$ cat config.mk
export PLATFORM = asap7
export DESIGN_NAME = comparator_serial_cascade_flat
export DESIGN_NICKNAME = d
export VERILOG_FILES = /design/src/rtl/comparator_serial_cascade_if.sv /design/src/rtl/comparator_serial_cascade.sv /design/src/flat_wrapper.sv
export SDC_FILE = /design/constraint.sdc
export NUM_CORES = 1
export LEC_CHECK = 0
export BUFFER_PORTS_ARGS = -buffer_cell BUFx2_ASAP7_75t_R
export CORE_AREA = 2 2 9.2 10.1
export CORNER = TC
export CTS_CLUSTER_SIZE = 16
export DETAILED_ROUTE_END_ITERATION = 10
export DIE_AREA = 0 0 11.2 12.1
export GPL_TIMING_DRIVEN = 0
export SYNTH_ARGS = -nofsm -noshare
export SYNTH_HDL_FRONTEND = slang
export SYNTH_SLANG_ARGS = --single-unit
$ cat constraint.sdc
# times in ps, capacitances in fF
create_clock -name Clk_In -period 451 [get_ports Clk_In]
set_input_delay 22.55 -clock Clk_In [delete_from_list [all_inputs] [get_ports Clk_In]]
set_output_delay 22.55 -clock Clk_In [all_outputs]
set_load 1 [all_outputs]
$ cat src/rtl/comparator_serial_cascade_if.sv
// Bus bundle between operand producer/result consumer, the external 2-bit
// comparator and the serial cascade controller.
`timescale 1ns/1ps
interface comparator_serial_cascade_if #(
    parameter int unsigned DATA_WIDTH = 8
);
    localparam int unsigned NUM_SLICES = DATA_WIDTH / 2;
    localparam int unsigned SU_W       = $clog2(NUM_SLICES) + 1;

    logic                  Start_In;
    logic [DATA_WIDTH-1:0] Data_A_In;
    logic [DATA_WIDTH-1:0] Data_B_In;
    logic                  Slice_Enable_Out;
    logic [1:0]            Slice_A_Out;
    logic [1:0]            Slice_B_Out;
    logic                  Slice_gt_In;
    logic                  Slice_eq_In;
    logic                  Slice_lt_In;
    logic                  Busy_Out;
    logic                  Done_Out;
    logic                  A_gt_B_Out;
    logic                  A_eq_B_Out;
    logic                  A_lt_B_Out;
    logic                  Error_Out;
    logic [SU_W-1:0]       Slices_Used_Out;

    // Controller side
    modport slave (
        input  Start_In, Data_A_In, Data_B_In,
        input  Slice_gt_In, Slice_eq_In, Slice_lt_In,
        output Slice_Enable_Out, Slice_A_Out, Slice_B_Out,
        output Busy_Out, Done_Out, A_gt_B_Out, A_eq_B_Out, A_lt_B_Out,
        output Error_Out, Slices_Used_Out
    );

    // Producer / comparator / consumer side
    modport master (
        output Start_In, Data_A_In, Data_B_In,
        output Slice_gt_In, Slice_eq_In, Slice_lt_In,
        input  Slice_Enable_Out, Slice_A_Out, Slice_B_Out,
        input  Busy_Out, Done_Out, A_gt_B_Out, A_eq_B_Out, A_lt_B_Out,
        input  Error_Out, Slices_Used_Out
    );
endinterface

$ cat src/rtl/comparator_serial_cascade.sv
// Wide magnitude comparator that walks 2-bit slices MSB-first through one
// external 2-bit comparator, stopping on the first unequal slice.
`timescale 1ns/1ps
module comparator_serial_cascade #(
    parameter int unsigned DATA_WIDTH = 8
) (
    input  logic                          Clk_In,
    input  logic                          Reset_In,
    comparator_serial_cascade_if.slave    bus
);
    localparam int unsigned NUM_SLICES = DATA_WIDTH / 2;
    localparam int unsigned K_W        = (NUM_SLICES > 1) ? $clog2(NUM_SLICES) : 1;
    localparam int unsigned SU_W       = $clog2(NUM_SLICES) + 1;

    typedef enum logic {
        ST_IDLE    = 1'b0,
        ST_COMPARE = 1'b1
    } state_t;

    state_t                r_state;
    state_t                w_state_nxt;
    logic [DATA_WIDTH-1:0] r_a;
    logic [DATA_WIDTH-1:0] r_b;
    logic [K_W-1:0]        r_k;
    logic [SU_W-1:0]       r_used;
    logic                  r_busy;
    logic                  r_done;
    logic [1:0]            r_slice_a;
    logic [1:0]            r_slice_b;
    logic                  r_gt;
    logic                  r_eq;
    logic                  r_lt;
    logic                  r_err;

    logic                  w_accept;
    logic                  w_advance;
    logic                  w_finish;
    logic                  w_res_gt;
    logic                  w_res_eq;
    logic                  w_res_lt;
    logic                  w_res_err;
    logic [K_W-1:0]        w_k_dec;
    logic [1:0]            w_slice_a_nxt;
    logic [1:0]            w_slice_b_nxt;

    // State register
    always_ff @(posedge Clk_In or posedge Reset_In) begin
        if (Reset_In) begin
            r_state <= ST_IDLE;
        end else begin
            r_state <= w_state_nxt;
        end
    end

    // Next state and per-edge decisions from the sampled comparator flags
    always_comb begin
        w_state_nxt = r_state;
        w_accept    = 1'b0;
        w_advance   = 1'b0;
        w_finish    = 1'b0;
        w_res_gt    = 1'b0;
        w_res_eq    = 1'b0;
        w_res_lt    = 1'b0;
        w_res_err   = 1'b0;
        case (r_state)
            ST_IDLE: begin
                if (bus.Start_In) begin
                    w_accept    = 1'b1;
                    w_state_nxt = ST_COMPARE;
                end
            end
            ST_COMPARE: begin
                // Exact-match case: X/Z or multi-hot flags fall to the error arm
                case ({bus.Slice_gt_In, bus.Slice_eq_In, bus.Slice_lt_In})
                    3'b100: begin
                        w_finish = 1'b1;
                        w_res_gt = 1'b1;
                    end
                    3'b001: begin
                        w_finish = 1'b1;
                        w_res_lt = 1'b1;
                    end
                    3'b010: begin
                        if (r_k == '0) begin
                            w_finish = 1'b1;
                            w_res_eq = 1'b1;
                        end else begin
                            w_advance = 1'b1;
                        end
                    end
                    default: begin
                        w_finish  = 1'b1;
                        w_res_err = 1'b1;
                    end
                endcase
                if (w_finish) begin
                    w_state_nxt = ST_IDLE;
                end
            end
            default: w_state_nxt = ST_IDLE;
        endcase
    end

    // Next slice to present once the current one compares equal
    always_comb begin
        w_k_dec       = r_k - K_W'(1);
        w_slice_a_nxt = 2'(r_a >> {w_k_dec, 1'b0});
        w_slice_b_nxt = 2'(r_b >> {w_k_dec, 1'b0});
    end

    // Operand latches, slice presentation and registered results
    always_ff @(posedge Clk_In or posedge Reset_In) begin
        if (Reset_In) begin
            r_a       <= '0;
            r_b       <= '0;
            r_k       <= '0;
            r_used    <= '0;
            r_busy    <= 1'b0;
            r_done    <= 1'b0;
            r_slice_a <= 2'b00;
            r_slice_b <= 2'b00;
            r_gt      <= 1'b0;
            r_eq      <= 1'b0;
            r_lt      <= 1'b0;
            r_err     <= 1'b0;
        end else begin
            r_done <= w_finish;
            if (w_accept) begin
                r_a       <= bus.Data_A_In;
                r_b       <= bus.Data_B_In;
                r_k       <= K_W'(NUM_SLICES - 1);
                r_used    <= '0;
                r_busy    <= 1'b1;
                r_slice_a <= bus.Data_A_In[DATA_WIDTH-1 -: 2];
                r_slice_b <= bus.Data_B_In[DATA_WIDTH-1 -: 2];
                r_gt      <= 1'b0;
                r_eq      <= 1'b0;
                r_lt      <= 1'b0;
                r_err     <= 1'b0;
            end
            if (r_state == ST_COMPARE) begin
                r_used <= r_used + SU_W'(1);
            end
            if (w_advance) begin
                r_k       <= w_k_dec;
                r_slice_a <= w_slice_a_nxt;
                r_slice_b <= w_slice_b_nxt;
            end
            if (w_finish) begin
                r_busy    <= 1'b0;
                r_slice_a <= 2'b00;
                r_slice_b <= 2'b00;
                r_gt      <= w_res_gt;
                r_eq      <= w_res_eq;
                r_lt      <= w_res_lt;
                r_err     <= w_res_err;
            end
        end
    end

    assign bus.Slice_Enable_Out = r_busy;
    assign bus.Busy_Out         = r_busy;
    assign bus.Done_Out         = r_done;
    assign bus.Slice_A_Out      = r_slice_a;
    assign bus.Slice_B_Out      = r_slice_b;
    assign bus.A_gt_B_Out       = r_gt;
    assign bus.A_eq_B_Out       = r_eq;
    assign bus.A_lt_B_Out       = r_lt;
    assign bus.Error_Out        = r_err;
    assign bus.Slices_Used_Out  = r_used;

endmodule

$ cat src/flat_wrapper.sv
// flat-port wrapper written by rule: the top's interface ports become plain ports
module comparator_serial_cascade_flat 
#(
    parameter int unsigned DATA_WIDTH = 8
)
  (Clk_In, Reset_In, bus_Start_In, bus_Data_A_In, bus_Data_B_In, bus_Slice_gt_In, bus_Slice_eq_In, bus_Slice_lt_In, bus_Slice_Enable_Out, bus_Slice_A_Out, bus_Slice_B_Out, bus_Busy_Out, bus_Done_Out, bus_A_gt_B_Out, bus_A_eq_B_Out, bus_A_lt_B_Out, bus_Error_Out, bus_Slices_Used_Out);
  comparator_serial_cascade_if #(.DATA_WIDTH(DATA_WIDTH)) bus_i ();
  input  logic Clk_In;
  input  logic Reset_In;
  input wire logic [$bits(bus_i.Start_In)-1:0] bus_Start_In;
  input wire logic [$bits(bus_i.Data_A_In)-1:0] bus_Data_A_In;
  input wire logic [$bits(bus_i.Data_B_In)-1:0] bus_Data_B_In;
  input wire logic [$bits(bus_i.Slice_gt_In)-1:0] bus_Slice_gt_In;
  input wire logic [$bits(bus_i.Slice_eq_In)-1:0] bus_Slice_eq_In;
  input wire logic [$bits(bus_i.Slice_lt_In)-1:0] bus_Slice_lt_In;
  output wire logic [$bits(bus_i.Slice_Enable_Out)-1:0] bus_Slice_Enable_Out;
  output wire logic [$bits(bus_i.Slice_A_Out)-1:0] bus_Slice_A_Out;
  output wire logic [$bits(bus_i.Slice_B_Out)-1:0] bus_Slice_B_Out;
  output wire logic [$bits(bus_i.Busy_Out)-1:0] bus_Busy_Out;
  output wire logic [$bits(bus_i.Done_Out)-1:0] bus_Done_Out;
  output wire logic [$bits(bus_i.A_gt_B_Out)-1:0] bus_A_gt_B_Out;
  output wire logic [$bits(bus_i.A_eq_B_Out)-1:0] bus_A_eq_B_Out;
  output wire logic [$bits(bus_i.A_lt_B_Out)-1:0] bus_A_lt_B_Out;
  output wire logic [$bits(bus_i.Error_Out)-1:0] bus_Error_Out;
  output wire logic [$bits(bus_i.Slices_Used_Out)-1:0] bus_Slices_Used_Out;
  assign bus_i.Start_In = bus_Start_In;
  assign bus_i.Data_A_In = bus_Data_A_In;
  assign bus_i.Data_B_In = bus_Data_B_In;
  assign bus_i.Slice_gt_In = bus_Slice_gt_In;
  assign bus_i.Slice_eq_In = bus_Slice_eq_In;
  assign bus_i.Slice_lt_In = bus_Slice_lt_In;
  assign bus_Slice_Enable_Out = bus_i.Slice_Enable_Out;
  assign bus_Slice_A_Out = bus_i.Slice_A_Out;
  assign bus_Slice_B_Out = bus_i.Slice_B_Out;
  assign bus_Busy_Out = bus_i.Busy_Out;
  assign bus_Done_Out = bus_i.Done_Out;
  assign bus_A_gt_B_Out = bus_i.A_gt_B_Out;
  assign bus_A_eq_B_Out = bus_i.A_eq_B_Out;
  assign bus_A_lt_B_Out = bus_i.A_lt_B_Out;
  assign bus_Error_Out = bus_i.Error_Out;
  assign bus_Slices_Used_Out = bus_i.Slices_Used_Out;
  comparator_serial_cascade #(.DATA_WIDTH(DATA_WIDTH)) u_core (.Clk_In(Clk_In), .Reset_In(Reset_In), .bus(bus_i));
endmodule
==> impl_results.md, run 1 <==
- Routed length on M4: approximately 26 um
- Clk_skew: a little over 6 ps
- GRT Util Overall: 4.05%
- Ant. Diodes: 0
- Most area-hungry cell type in the Yosys netlist: DFFASRHQNx1
- Fraction of registers with async set/reset: 100%
- Initial DRC count: 18
- Pleak: 20.4 nW
- P per Cell Area: 5700 mW/mm^2
- Total Nets Final: 261
- Setup violations, final: 0
- Max Clock Freq: around 4100 MHz
- Avg Cell Area, Syn: about 0.16 um^2
- M2 wire length: 169 um
- Die area: 136 um^2
- DR top layer: M5
- Layout filler cell count: 311
- Max-slew headroom: a little under a quarter
- Effective utilization at floorplan: between 30% and 40%
- CTS tree: done
- Outcome: finished clean
- Worst hold path depth: 3
- Register area share after synthesis: between 40% and 50%
- Crit. End Element: register
- Crit path launch type: register
- Core Region: roughly 56 um^2
- Fin crit period: 241 ps
- Die X: 11.2 um
- R2R depth: 6
- Worst-margin pin slew: between 200 and 250 ps
- Setup_tns: 0 ps
- Max VDD drop: 1270 uV
- Unrepaired setup endpoints after global routing: false
- Required time of the critical path: approximately 490 ps
- Clock Latency Late Sink: roughly 53 ps
- Top cell type's share of synthesized area: 48.5%
- Num CTS Buffers: 3
- Final hold violations: 0
- CTS root buffer: BUFx2
- Synth warnings: 1
- Synth-to-layout area growth: 36.9%
- Worst EP arrival: 285 ps
- CTS clock-pin slew for the worst setup and hold paths: about 48 ps
- Clock sinks: 28
- M3 wire len: 227 um
- Vias in the first global route: 1581
- Worst setup margin: ~210 ps
- Slew Limit Fails: 0
- Hold crit path type: input port to register
- Clock buffer depth: 2
- Htree depth: 1
- Die H: 12.1 um
- Synth Flop Type: DFFASRHQNx1
- Synth area leaders: DFFASRHQNx1 49%, OA21x2 6.1%, NAND2x1 5.2%, AO21x1 4.8%, AO211x2 4.3%
- CP Max Fanout: 10
- Flops & latches, synth: 28
- Max cap viols: 0
- First-pass GRT wire length: 734 um
- Total length of routed wires: 449 um
- Cell with the most instances after synthesis: DFFASRHQNx1
- Gpl congestion: 0.564
- CP Class: register to register
- Detailed Place HPWL: 351 um
- Final period util: 53.5%
- DR vias/cell: 5.46
- Most frequent cells after synthesis: 28 x DFFASRHQNx1, 18 x INVx1, 13 x NAND2x1, 13 x OA21x2, 12 x AO21x1
- Largest net degree at the start of global routing: 29
- DP Worst Slack: 227 ps
- # resized after CTS: 0
- ANT nets after route: 0
- Ports: 36
- Synth Cell Area: approximately 22 um^2
- Total grt overflow: 0
- Post-synthesis cell count: 141
- Library cells used by synthesis: 28
- Buffers added on ports: 34
- Layout cell share with drive strength beyond 1: 47.9%
- Total power: approximately 0.00017 W
- DRC Markers: 0
- DR vias: 1617
- DR WL/cell: 1.52 um
- Post-CTS setup buffers: 0
- FP Rows: 29
- 1st-pass router iterations: 4
-- stage by stage --
step	area (um^2)	instances	hold slack (ps)	util, %
final	29.9	296	1.95	53.7
after global routing	29.9	296	0.403	53.7
after CTS	29.7	292	0.0113	53.1
after global placement	27.2	260	49.8	48.8
after floorplan	23.1	168	32.3	-
after detailed placement	27.2	260	49.9	48.8
-- final timing paths --
check	from	to	slack [ps]
worst max-delay path	u_core.r_state$_DFF_PP0_	u_core.bus.A_lt_B_Out$_DFFE_PP0P_	210
worst min-delay path	bus_Data_B_In[3]	u_core.r_b[3]$_DFFE_PP0P_	2
worst max register to register	u_core.r_state$_DFF_PP0_	u_core.bus.A_lt_B_Out$_DFFE_PP0P_	210
worst min register to register	u_core.bus.Slice_B_Out[0]$_DFFE_PP0P_	u_core.bus.Slice_B_Out[0]$_DFFE_PP0P_	55
max in group asynchronous	Reset_In	u_core.r_a[1]$_DFFE_PP0P_	385
min in group asynchronous	Reset_In	u_core.bus.Slice_B_Out[1]$_DFFE_PP0P_	27
-- state kept, by name, summed over array words and instances, names as in the netlist --
signal / flops
u_core.bus.Done_Out: 1
u_core.bus.Slices_Used_Out: 3
u_core.bus.A_gt_B_Out: 1
u_core.bus.Slice_A_Out: 2
u_core.bus.A_eq_B_Out: 1
u_core.bus.Busy_Out: 1
u_core.r_a: 6
u_core.bus.Error_Out: 1
u_core.r_b: 6
u_core.r_k: 2
u_core.bus.Slice_B_Out: 2
u_core.r_state: 1
u_core.bus.A_lt_B_Out: 1
-- layout make-up --
cell class / count / area [um^2] / share of cell area, %
clock buffers: 4 / 0.394 / 1.31
flip-flops and latches: 28 / 10.6 / 35.4
well taps: 58 / 1.69 / 5.65
plain buffers: 9 / 1.05 / 3.51
inverters: 21 / 0.962 / 3.21
multi-input cells: 82 / 9.20 / 30.7
tie cells: 28 / 1.22 / 4.09
repair buffers: 66 / 4.81 / 16.1
-- critical path: stages (launching register included) --
cell and delay (ps):
DFFASRHQNx1 76, BUFx12f 28, BUFx2 37, OR4x1 41, BUFx2 22, OAI21x1 7, BUFx2 20
-- layer usage --
| metal | GRT usage, % | up-vias |
|---|---|---|
| M5 | 1.52 | 0 |
| M2 | 7.93 | 887 |
| M6 | 0 | 0 |
| M1 | - | 633 |
| M3 | 8.89 | 71 |
| M4 | 1.16 | 26 |
| M7 | 0 | - |
-- kinds of logic (layout without fill, tap and decap cells) --
kind of cell              Yosys count  count (layout)  share of synthesized area, %
AOI/OAI and AO/OA                  45              45                          24.5
and+or+nand+nor                    35              35                          16.1
buffers and inverters              30             100                          9.20
DFF                                28              28                          48.5
xor gates and xnor gates            2               2                          1.47
other                               1              28                         0.200
-- report_power, final --
| group | leakage (nW) | total (W) | switching, W | internal (W) |
|---|---|---|---|---|
| Sequential | 4.95 | 0.0000789 | 0.00000750 | 0.0000714 |
| Clock | 0.443 | 0.0000359 | 0.0000216 | 0.0000144 |
| Combinational | 15.0 | 0.0000557 | 0.0000255 | 0.0000301 |
| Total | 20.4 | 0.000171 | 0.0000546 | 0.000116 |
-- cells in the final DEF (no fill, tap or decap), drive strengths merged, types with 2 or more instances in the layout --
cell type | netlist | final
AND3 | 3 | 3
XOR2 | 2 | 2
NAND2 | 15 | 15
OR4 | 3 | 3
AOI22 | 5 | 5
OA21 | 13 | 13
OAI21 | 6 | 6
AND2 | 6 | 6
INV | 21 | 21
AO21 | 13 | 13
TIEHI | 1 | 28
AO211 | 4 | 4
BUF | 9 | 79
OR3 | 4 | 4
DFFASRHQN | 28 | 28
OAI22 | 2 | 2
-- what timing repair did --
item | 4_1_cts | 5_1_grt
endpoints found under the setup margin | 0 | 0
hold buffers | 28 | 4
hold endpoints to repair | 21 | 4
Note: power is estimated with default switching activity, not from simulation.
==> run 2: changes to the inputs <==
==> constraint.sdc (replaced) <==
# times in ps, capacitances in fF
create_clock -name Clk_In -period 200 [get_ports Clk_In]
set_input_delay 10 -clock Clk_In [delete_from_list [all_inputs] [get_ports Clk_In]]
set_output_delay 10 -clock Clk_In [all_outputs]
set_load 1 [all_outputs]
==> run 2 against run 1 <==
The run now ends with negative setup slack unresolved. Clock-buffer cell count unchanged. Worst hold slack better by 2.0 ps. Clock skew down 1.8 ps. Combinational power rose to 2.5 times the previous value. Die area unchanged. Wire length up 4.0%. Maximum frequency up 13%. Utilization up 4.6 points. First-iteration DRC count up 140%. Register-to-register slack worse by 220 ps. Sequential power up 130%. Non-clock buffer count up 25.
==> impl_results.md, run 2 (same netlist as run 1, synthesis figures left out) <==
- Outcome: complete, but fails checks (was finished clean)
- Failing checks: negative setup slack
- Crit. End Element: register (unchanged)
- DR vias/cell: 5.28 (was 5.46)
- Max cap viols: 0 (unchanged)
- Hold_sp: bus_Data_A_In[2] (was bus_Data_B_In[3])
- Max VDD drop: 3980 uV (was 1270 uV)
- CTS root buffer: BUFx2 (unchanged)
- Crit path buffers/inverters: 1 (was 4)
- Htree depth: 1 (unchanged)
- Die X: 11.2 um (unchanged)
- Total grt overflow: 0 (unchanged)
- DP Worst Slack: -14.9 ps (was 227 ps)
- Unrepaired setup endpoints after global routing: true (was false)
- Effective utilization at floorplan: 39.2% (unchanged)
- Core Region: 55.8 um^2 (unchanged)
- Fin crit period: 214 ps (was 241 ps)
- CP Cell Sequence: BUFx6f -> AND2x2 -> AO211x2 -> AO21x1 -> AOI22x1 (was BUFx12f -> BUFx2 -> OR4x1 -> BUFx2 -> OAI21x1 -> BUFx2)
- Ports: 36 (unchanged)
- DR WL/cell: 1.45 um (was 1.52 um)
- Total Nets Final: 286 (was 261)
- Layout filler cell count: 310 (was 311)
- CTS clock-pin slew for the worst setup and hold paths: 48 ps (about the same)
- Setup violations, final: 10 (was 0)
- Largest net degree at the start of global routing: 29 (unchanged)
- Clk_skew: 4.47 ps (was 6.23 ps)
- GRT Util Overall: 4.05% (about the same)
- Worst hold path depth: 4 (was 3)
- First-pass GRT wire length: 731 um (was 734 um)
- ANT nets after route: 0 (unchanged)
- Gpl congestion: 0.538 (was 0.564)
- FP Rows: 29 (unchanged)
- Final hold violations: 0 (unchanged)
- Worst EP arrival: 247 ps (was 285 ps)
- Clock buffer depth: 2 (unchanged)
- Max-slew headroom: 25.4% (was 23.6%)
- Clock Latency Late Sink: 51 ps (was 53 ps)
- Slew Limit Fails: 0 (unchanged)
- Crit path launch type: register (unchanged)
- Buffers added on ports: 34 (unchanged)
- Slowest-stage cell, CP: DFFASRHQNx1 (unchanged)
- Num CTS Buffers: 3 (unchanged)
- R2R depth: 5 (was 6)
- Total length of routed wires: 467 um (was 449 um)
- Die H: 12.1 um (unchanged)
- Ant. Diodes: 0 (unchanged)
- Die area: 136 um^2 (unchanged)
- Clock sinks: 28 (unchanged)
- Required time of the critical path: 233 ps (was 494 ps)
- DRC Markers: 0 (unchanged)
- Critical R2R Launch: u_core.r_k[0]$_DFFE_PP0P_ (was u_core.r_state$_DFF_PP0_)
- CP Max Fanout: 5 (was 10)
- Final period util: 107% (was 53.5%)
- Worst-margin pin slew: 239 ps (was 244 ps)
- R2R Setup Slk: -14 ps (was 210 ps)
- Max Clock Freq: 4680 MHz (was 4140 MHz)
- Commonest non-fill, non-tap cell in the layout: BUFx2 (unchanged)
- CP peak stage delay: 85 ps (was 76 ps)
- Initial DRC count: 43 (was 18)
- Worst setup margin: -13.7 ps (was 210 ps)
- P per Cell Area: 12400 mW/mm^2 (was 5700 mW/mm^2)
- DR vias: 1694 (was 1617)
- 1st-pass router iterations: 3 (was 4)
- CTS tree: done (unchanged)
- Pleak: 24.3 nW (was 20.4 nW)
- Total power: 0.000402 W (was 0.000171 W)
- Detailed Place HPWL: 343 um (was 351 um)
- Layout cell share with drive strength beyond 1: 52.9% (was 47.9%)
- Min-Delay Endpoint: u_core.r_a[2]$_DFFE_PP0P_ (was u_core.r_b[3]$_DFFE_PP0P_)
- Top delay family on crit path: flip-flops (was buffers and inverters)
- Most frequent cells in the layout: 84 x BUFx2, 28 x DFFASRHQNx1, 28 x TIEHIx1, 18 x INVx1 (was 75 x BUFx2, 28 x DFFASRHQNx1, 28 x TIEHIx1, 18 x INVx1)
- Synth-to-layout area growth: 48.6% (was 36.9%)
- Hold crit path type: input port to register (unchanged)
- Vias in the first global route: 1629 (was 1581)
- CP Class: register to register (unchanged)
- RR Endpoint: u_core.bus.Slice_B_Out[0]$_DFFE_PP0P_ (was u_core.bus.A_lt_B_Out$_DFFE_PP0P_)
run 2: changes by cell type in the layout (fill, tap and decap cells not counted), moves of 4 or more:
| cell | previous run | this run |
|---|---|---|
| AND2x2 | 6 | 2 |
| AND2x4 | 0 | 4 |
| BUFx2 | 75 | 84 |
| BUFx3 | 0 | 12 |
run 2: power breakdown:
| group | internal [W] | switching, W |
|---|---|---|
| clock | 0.0000324 | 0.0000486 |
| sequential | 0.000161 | 0.0000177 |
| combinational | 0.0000801 | 0.0000618 |
run 2: area by class of cell:
type,count,area (um^2),area share (%)
Sequential cell,28,10.6,32.7
Multi-Input combinational cell,82,9.43,29.0
Timing Repair Buffer,91,6.87,21.1
Tap cell,58,1.69,5.20
Tie cell,28,1.22,3.77
Buffer,9,1.20,3.68
Inverter,21,1.08,3.32
Clock buffer,4,0.394,1.21
run 2: per-stage QoR:
step	cells	hold slack [ps]	utilization, %	TNS, ps	area, um^2
CTS	318	2.93	57.2	-71.3	31.9
detailed placement	260	37.4	49.0	-122	27.3
finish	321	3.96	58.2	-74.3	32.5
floorplan	168	19.8	-	-24.3	23.2
global placement	260	37.3	49.0	-96.9	27.3
global route	321	2.66	58.2	-122	32.5
run 2: worst register-to-register path, stage delays in order, from the launching register on:
cell and delay [ps]:
DFFASRHQNx1 85, BUFx6f 31, AND2x2 21, AO211x2 23
AO21x1 22, AOI22x1 14
run 2: worst max path at each step:
stage	end	cells after the start	from	slack, ps
CTS	u_core.bus.Slice_B_Out[1]$_DFFE_PP0P_	5	u_core.r_k[0]$_DFFE_PP0P_	-13
finish	u_core.bus.Slice_B_Out[0]$_DFFE_PP0P_	5	u_core.r_k[0]$_DFFE_PP0P_	-14
detailed placement	u_core.bus.Slice_A_Out[0]$_DFFE_PP0P_	4	u_core.r_state$_DFF_PP0_	-15
floorplan	u_core.bus.Slice_A_Out[0]$_DFFE_PP0P_	4	u_core.r_state$_DFF_PP0_	-5
global route	u_core.bus.Slice_A_Out[1]$_DFFE_PP0P_	5	u_core.r_k[0]$_DFFE_PP0P_	-18
global placement	u_core.bus.Slice_A_Out[0]$_DFFE_PP0P_	4	u_core.r_state$_DFF_PP0_	-14
run 2: layer usage:
metal	wire [um]	GRT usage [%]	part of all wire, %	vias up
M1	-	-	-	683
M2	167	7.61	36	918
M5	23	1.37	4.9	0
M7	0	0	0	-
M4	26	1.28	5.6	27
M6	0	0	0	0
M3	249	9.20	53	66
run 2: what timing repair did:
action,4_1_cts,5_1_grt
pin swaps,7,12
setup buffers,9,2
setup endpoints to repair,13,11
gates resized for setup,4,11
gates cloned,0,1
endpoints found under the hold margin,21,0
hold buffers,45,0
==> run 3: changes to the inputs <==
--- a/config.mk
+++ b/config.mk
@@ -12,6 +12,7 @@
 export DETAILED_ROUTE_END_ITERATION = 10
 export DIE_AREA = 0 0 11.2 12.1
 export GPL_TIMING_DRIVEN = 0
+export SKIP_CTS_REPAIR_TIMING = 1
 export SYNTH_ARGS = -nofsm -noshare
 export SYNTH_HDL_FRONTEND = slang
 export SYNTH_SLANG_ARGS = --single-unit
==> run 3 against run 2 <==
The flow still finishes with violations (negative setup slack). Clock-buffer cell count unchanged. Worst setup slack improved by 1.1 ps. Die area unchanged. Sequential share of layout area increased by 0.86 points. Highest routed layer unchanged.
==> impl_results.md, run 3 (same netlist as run 1, synthesis figures left out) <==
- Clock buffer depth: 2 (unchanged)
- Final hold violations: 0 (unchanged)
- Buffers added on ports: 34 (unchanged)
- Total Nets Final: 278 (was 286)
- CTS root buffer: BUFx2 (unchanged)
- Fin crit period: 213 ps (was 214 ps)
- Crit. End Element: register (unchanged)
- DRC Markers: 0 (unchanged)
- CP Max Fanout: 10 (was 5)
- Die H: 12.1 um (unchanged)
- Max Clock Freq: 4700 MHz (was 4680 MHz)
- Ant. Diodes: 0 (unchanged)
- Commonest non-fill, non-tap cell in the layout: BUFx2 (unchanged)
- Worst setup margin: -12.6 ps (was -13.7 ps)
- Worst EP arrival: 246 ps (was 247 ps)
- Worst Hold Slack: 3.68 ps (was 3.96 ps)
- Clk_skew: 5.41 ps (was 4.47 ps)
- Ports: 36 (unchanged)
- Vias in the first global route: 1402 (was 1629)
- CTS tree: done (unchanged)
- Gpl congestion: 0.538 (unchanged)
- Setup violations, final: 10 (unchanged)
- Initial DRC count: 46 (was 43)
- Die X: 11.2 um (unchanged)
- RR Endpoint: u_core.bus.Slice_B_Out[1]$_DFFE_PP0P_ (was u_core.bus.Slice_B_Out[0]$_DFFE_PP0P_)
- Crit path launch type: register (unchanged)
- CP peak stage delay: 81 ps (was 85 ps)
- 1st-pass router iterations: 2 (was 3)
- Worst-margin pin slew: 242 ps (was 239 ps)
- FP Rows: 29 (unchanged)
- Max cap viols: 0 (unchanged)
- CP Cell Sequence: BUFx6f -> AND2x2 -> AO211x2 -> AO21x1 -> AOI22x1 (unchanged)
- Num CTS Buffers: 3 (unchanged)
- Total length of routed wires: 452 um (was 467 um)
- Pleak: 23.2 nW (was 24.3 nW)
- Dpl cells: 260 (unchanged)
- CTS clock-pin slew for the worst setup and hold paths: 48 ps (about the same)
- Synth-to-layout area growth: 44.8% (was 48.6%)
- Clock Latency Late Sink: 52 ps (was 51 ps)
- Clock sinks: 28 (unchanged)
- Critical R2R Launch: u_core.r_k[0]$_DFFE_PP0P_ (unchanged)
- R2R Setup Slk: -13 ps (was -14 ps)
- R2R depth: 5 (unchanged)
- Max-slew headroom: 24.4% (was 25.4%)
- Hold crit path type: input port to register (unchanged)
- CP Class: register to register (unchanged)
- Hold_sp: bus_Data_A_In[1] (was bus_Data_A_In[2])
- GRT Util Overall: 3.72% (was 4.05%)
- Effective utilization at floorplan: 39.2% (unchanged)
- Core Region: 55.8 um^2 (unchanged)
- Htree depth: 1 (unchanged)
- Post-layout util: 56.7% (was 58.2%)
- Worst hold path depth: 4 (unchanged)
- Largest net degree at the start of global routing: 29 (unchanged)
- Die area: 136 um^2 (unchanged)
- First-pass GRT wire length: 669 um (was 731 um)
- Layout cell share with drive strength beyond 1: 51.4% (was 52.9%)
- Slew Limit Fails: 0 (unchanged)
- Detailed Place HPWL: 343 um (unchanged)
- ANT nets after route: 0 (unchanged)
- Max VDD drop: 4050 uV (was 3980 uV)
- Required time of the critical path: 233 ps (about the same)
- DR WL/cell: 1.44 um (was 1.45 um)
- P per Cell Area: 12400 mW/mm^2 (about the same)
- DR vias: 1679 (was 1694)
- Slowest-stage cell, CP: DFFASRHQNx1 (unchanged)
- Setup_tns: -85.4 ps (was -74.3 ps)
- DR vias/cell: 5.36 (was 5.28)
- Min-Delay Endpoint: u_core.r_a[1]$_DFFE_PP0P_ (was u_core.r_a[2]$_DFFE_PP0P_)
- Final Instance Count excl. Fillers: 313 (was 321)
- Unrepaired setup endpoints after global routing: true (unchanged)
- Outcome: complete, but fails checks (unchanged)
- Total grt overflow: 0 (unchanged)
- Most frequent cells in the layout: 80 x BUFx2, 28 x DFFASRHQNx1, 28 x TIEHIx1, 18 x INVx1 (was 84 x BUFx2, 28 x DFFASRHQNx1, 28 x TIEHIx1, 18 x INVx1)
- Failing checks: negative setup slack (unchanged)
- Final period util: 106% (was 107%)
[run 3: cell count changes in the layout (fill, tap and decap cells not counted), moves of 2 or more]
cell	before	now
BUFx3	12	8
AND2x2	2	4
BUFx2	84	80
AND2x4	4	2
[run 3: worst max-delay path: cells and delay by family (launching register included)]
kind                   cells  cell delay (ps)
and+or+nand+nor            1               22
DFF                        1               81
AOI/OAI and AO/OA          3               60
buffers and inverters      1               31
[run 3: worst max-delay path by stage]
stage,slack [ps],from,end,cells past startpoint
after detailed placement,-15,u_core.r_state$_DFF_PP0_,u_core.bus.Slice_A_Out[0]$_DFFE_PP0P_,4
after global routing,-17,u_core.r_k[0]$_DFFE_PP0P_,u_core.bus.Slice_B_Out[1]$_DFFE_PP0P_,5
final,-13,u_core.r_k[0]$_DFFE_PP0P_,u_core.bus.Slice_B_Out[1]$_DFFE_PP0P_,5
after floorplan,-5,u_core.r_state$_DFF_PP0_,u_core.bus.Slice_A_Out[0]$_DFFE_PP0P_,4
after global placement,-14,u_core.r_state$_DFF_PP0_,u_core.bus.Slice_A_Out[0]$_DFFE_PP0P_,4
after CTS,-16,u_core.r_k[1]$_DFFE_PP0P_,u_core.r_k[0]$_DFFE_PP0P_,5
[run 3: per-layer routing]
metal  global-route usage (%)  up-vias  wire length, um
M7                          0        -                0
M1                          -      667                -
M6                          0        0                0
M4                       1.34       23               31
M2                       7.37      923              158
M3                       7.85       66              240
M5                       1.43        0               21
[run 3: final cells by class]
| class | count | area (um^2) |
|---|---|---|
| tie cells | 28 | 1.22 |
| flip-flops and latches | 28 | 10.6 |
| repair buffers | 83 | 6.28 |
| fillers | 317 | 24.1 |
| well taps | 58 | 1.69 |
| inverters | 21 | 0.977 |
| clock buffers | 4 | 0.394 |
| multi-input cells | 82 | 9.32 |
| plain buffers | 9 | 1.17 |
[run 3: report_power, final]
part | switching, W | internal, W
clock network | 0.0000491 | 0.0000324
registers | 0.0000171 | 0.000161
logic | 0.0000589 | 0.0000750
total | 0.000125 | 0.000269
[run 3: metrics by stage]
| stage | instance area, um^2 | total power, W | worst slack [ps] |
|---|---|---|---|
| 2_1_floorplan | 23.2 | 0.000270 | -4.69 |
| 3_3_place_gp | 27.3 | 0.000298 | -14.2 |
| 3_5_place_dp | 27.3 | 0.000300 | -14.9 |
| 4_1_cts | 27.7 | 0.000378 | -15.7 |
| 5_1_grt | 31.7 | 0.000406 | -17.4 |
| 6_report | 31.7 | 0.000394 | -12.6 |
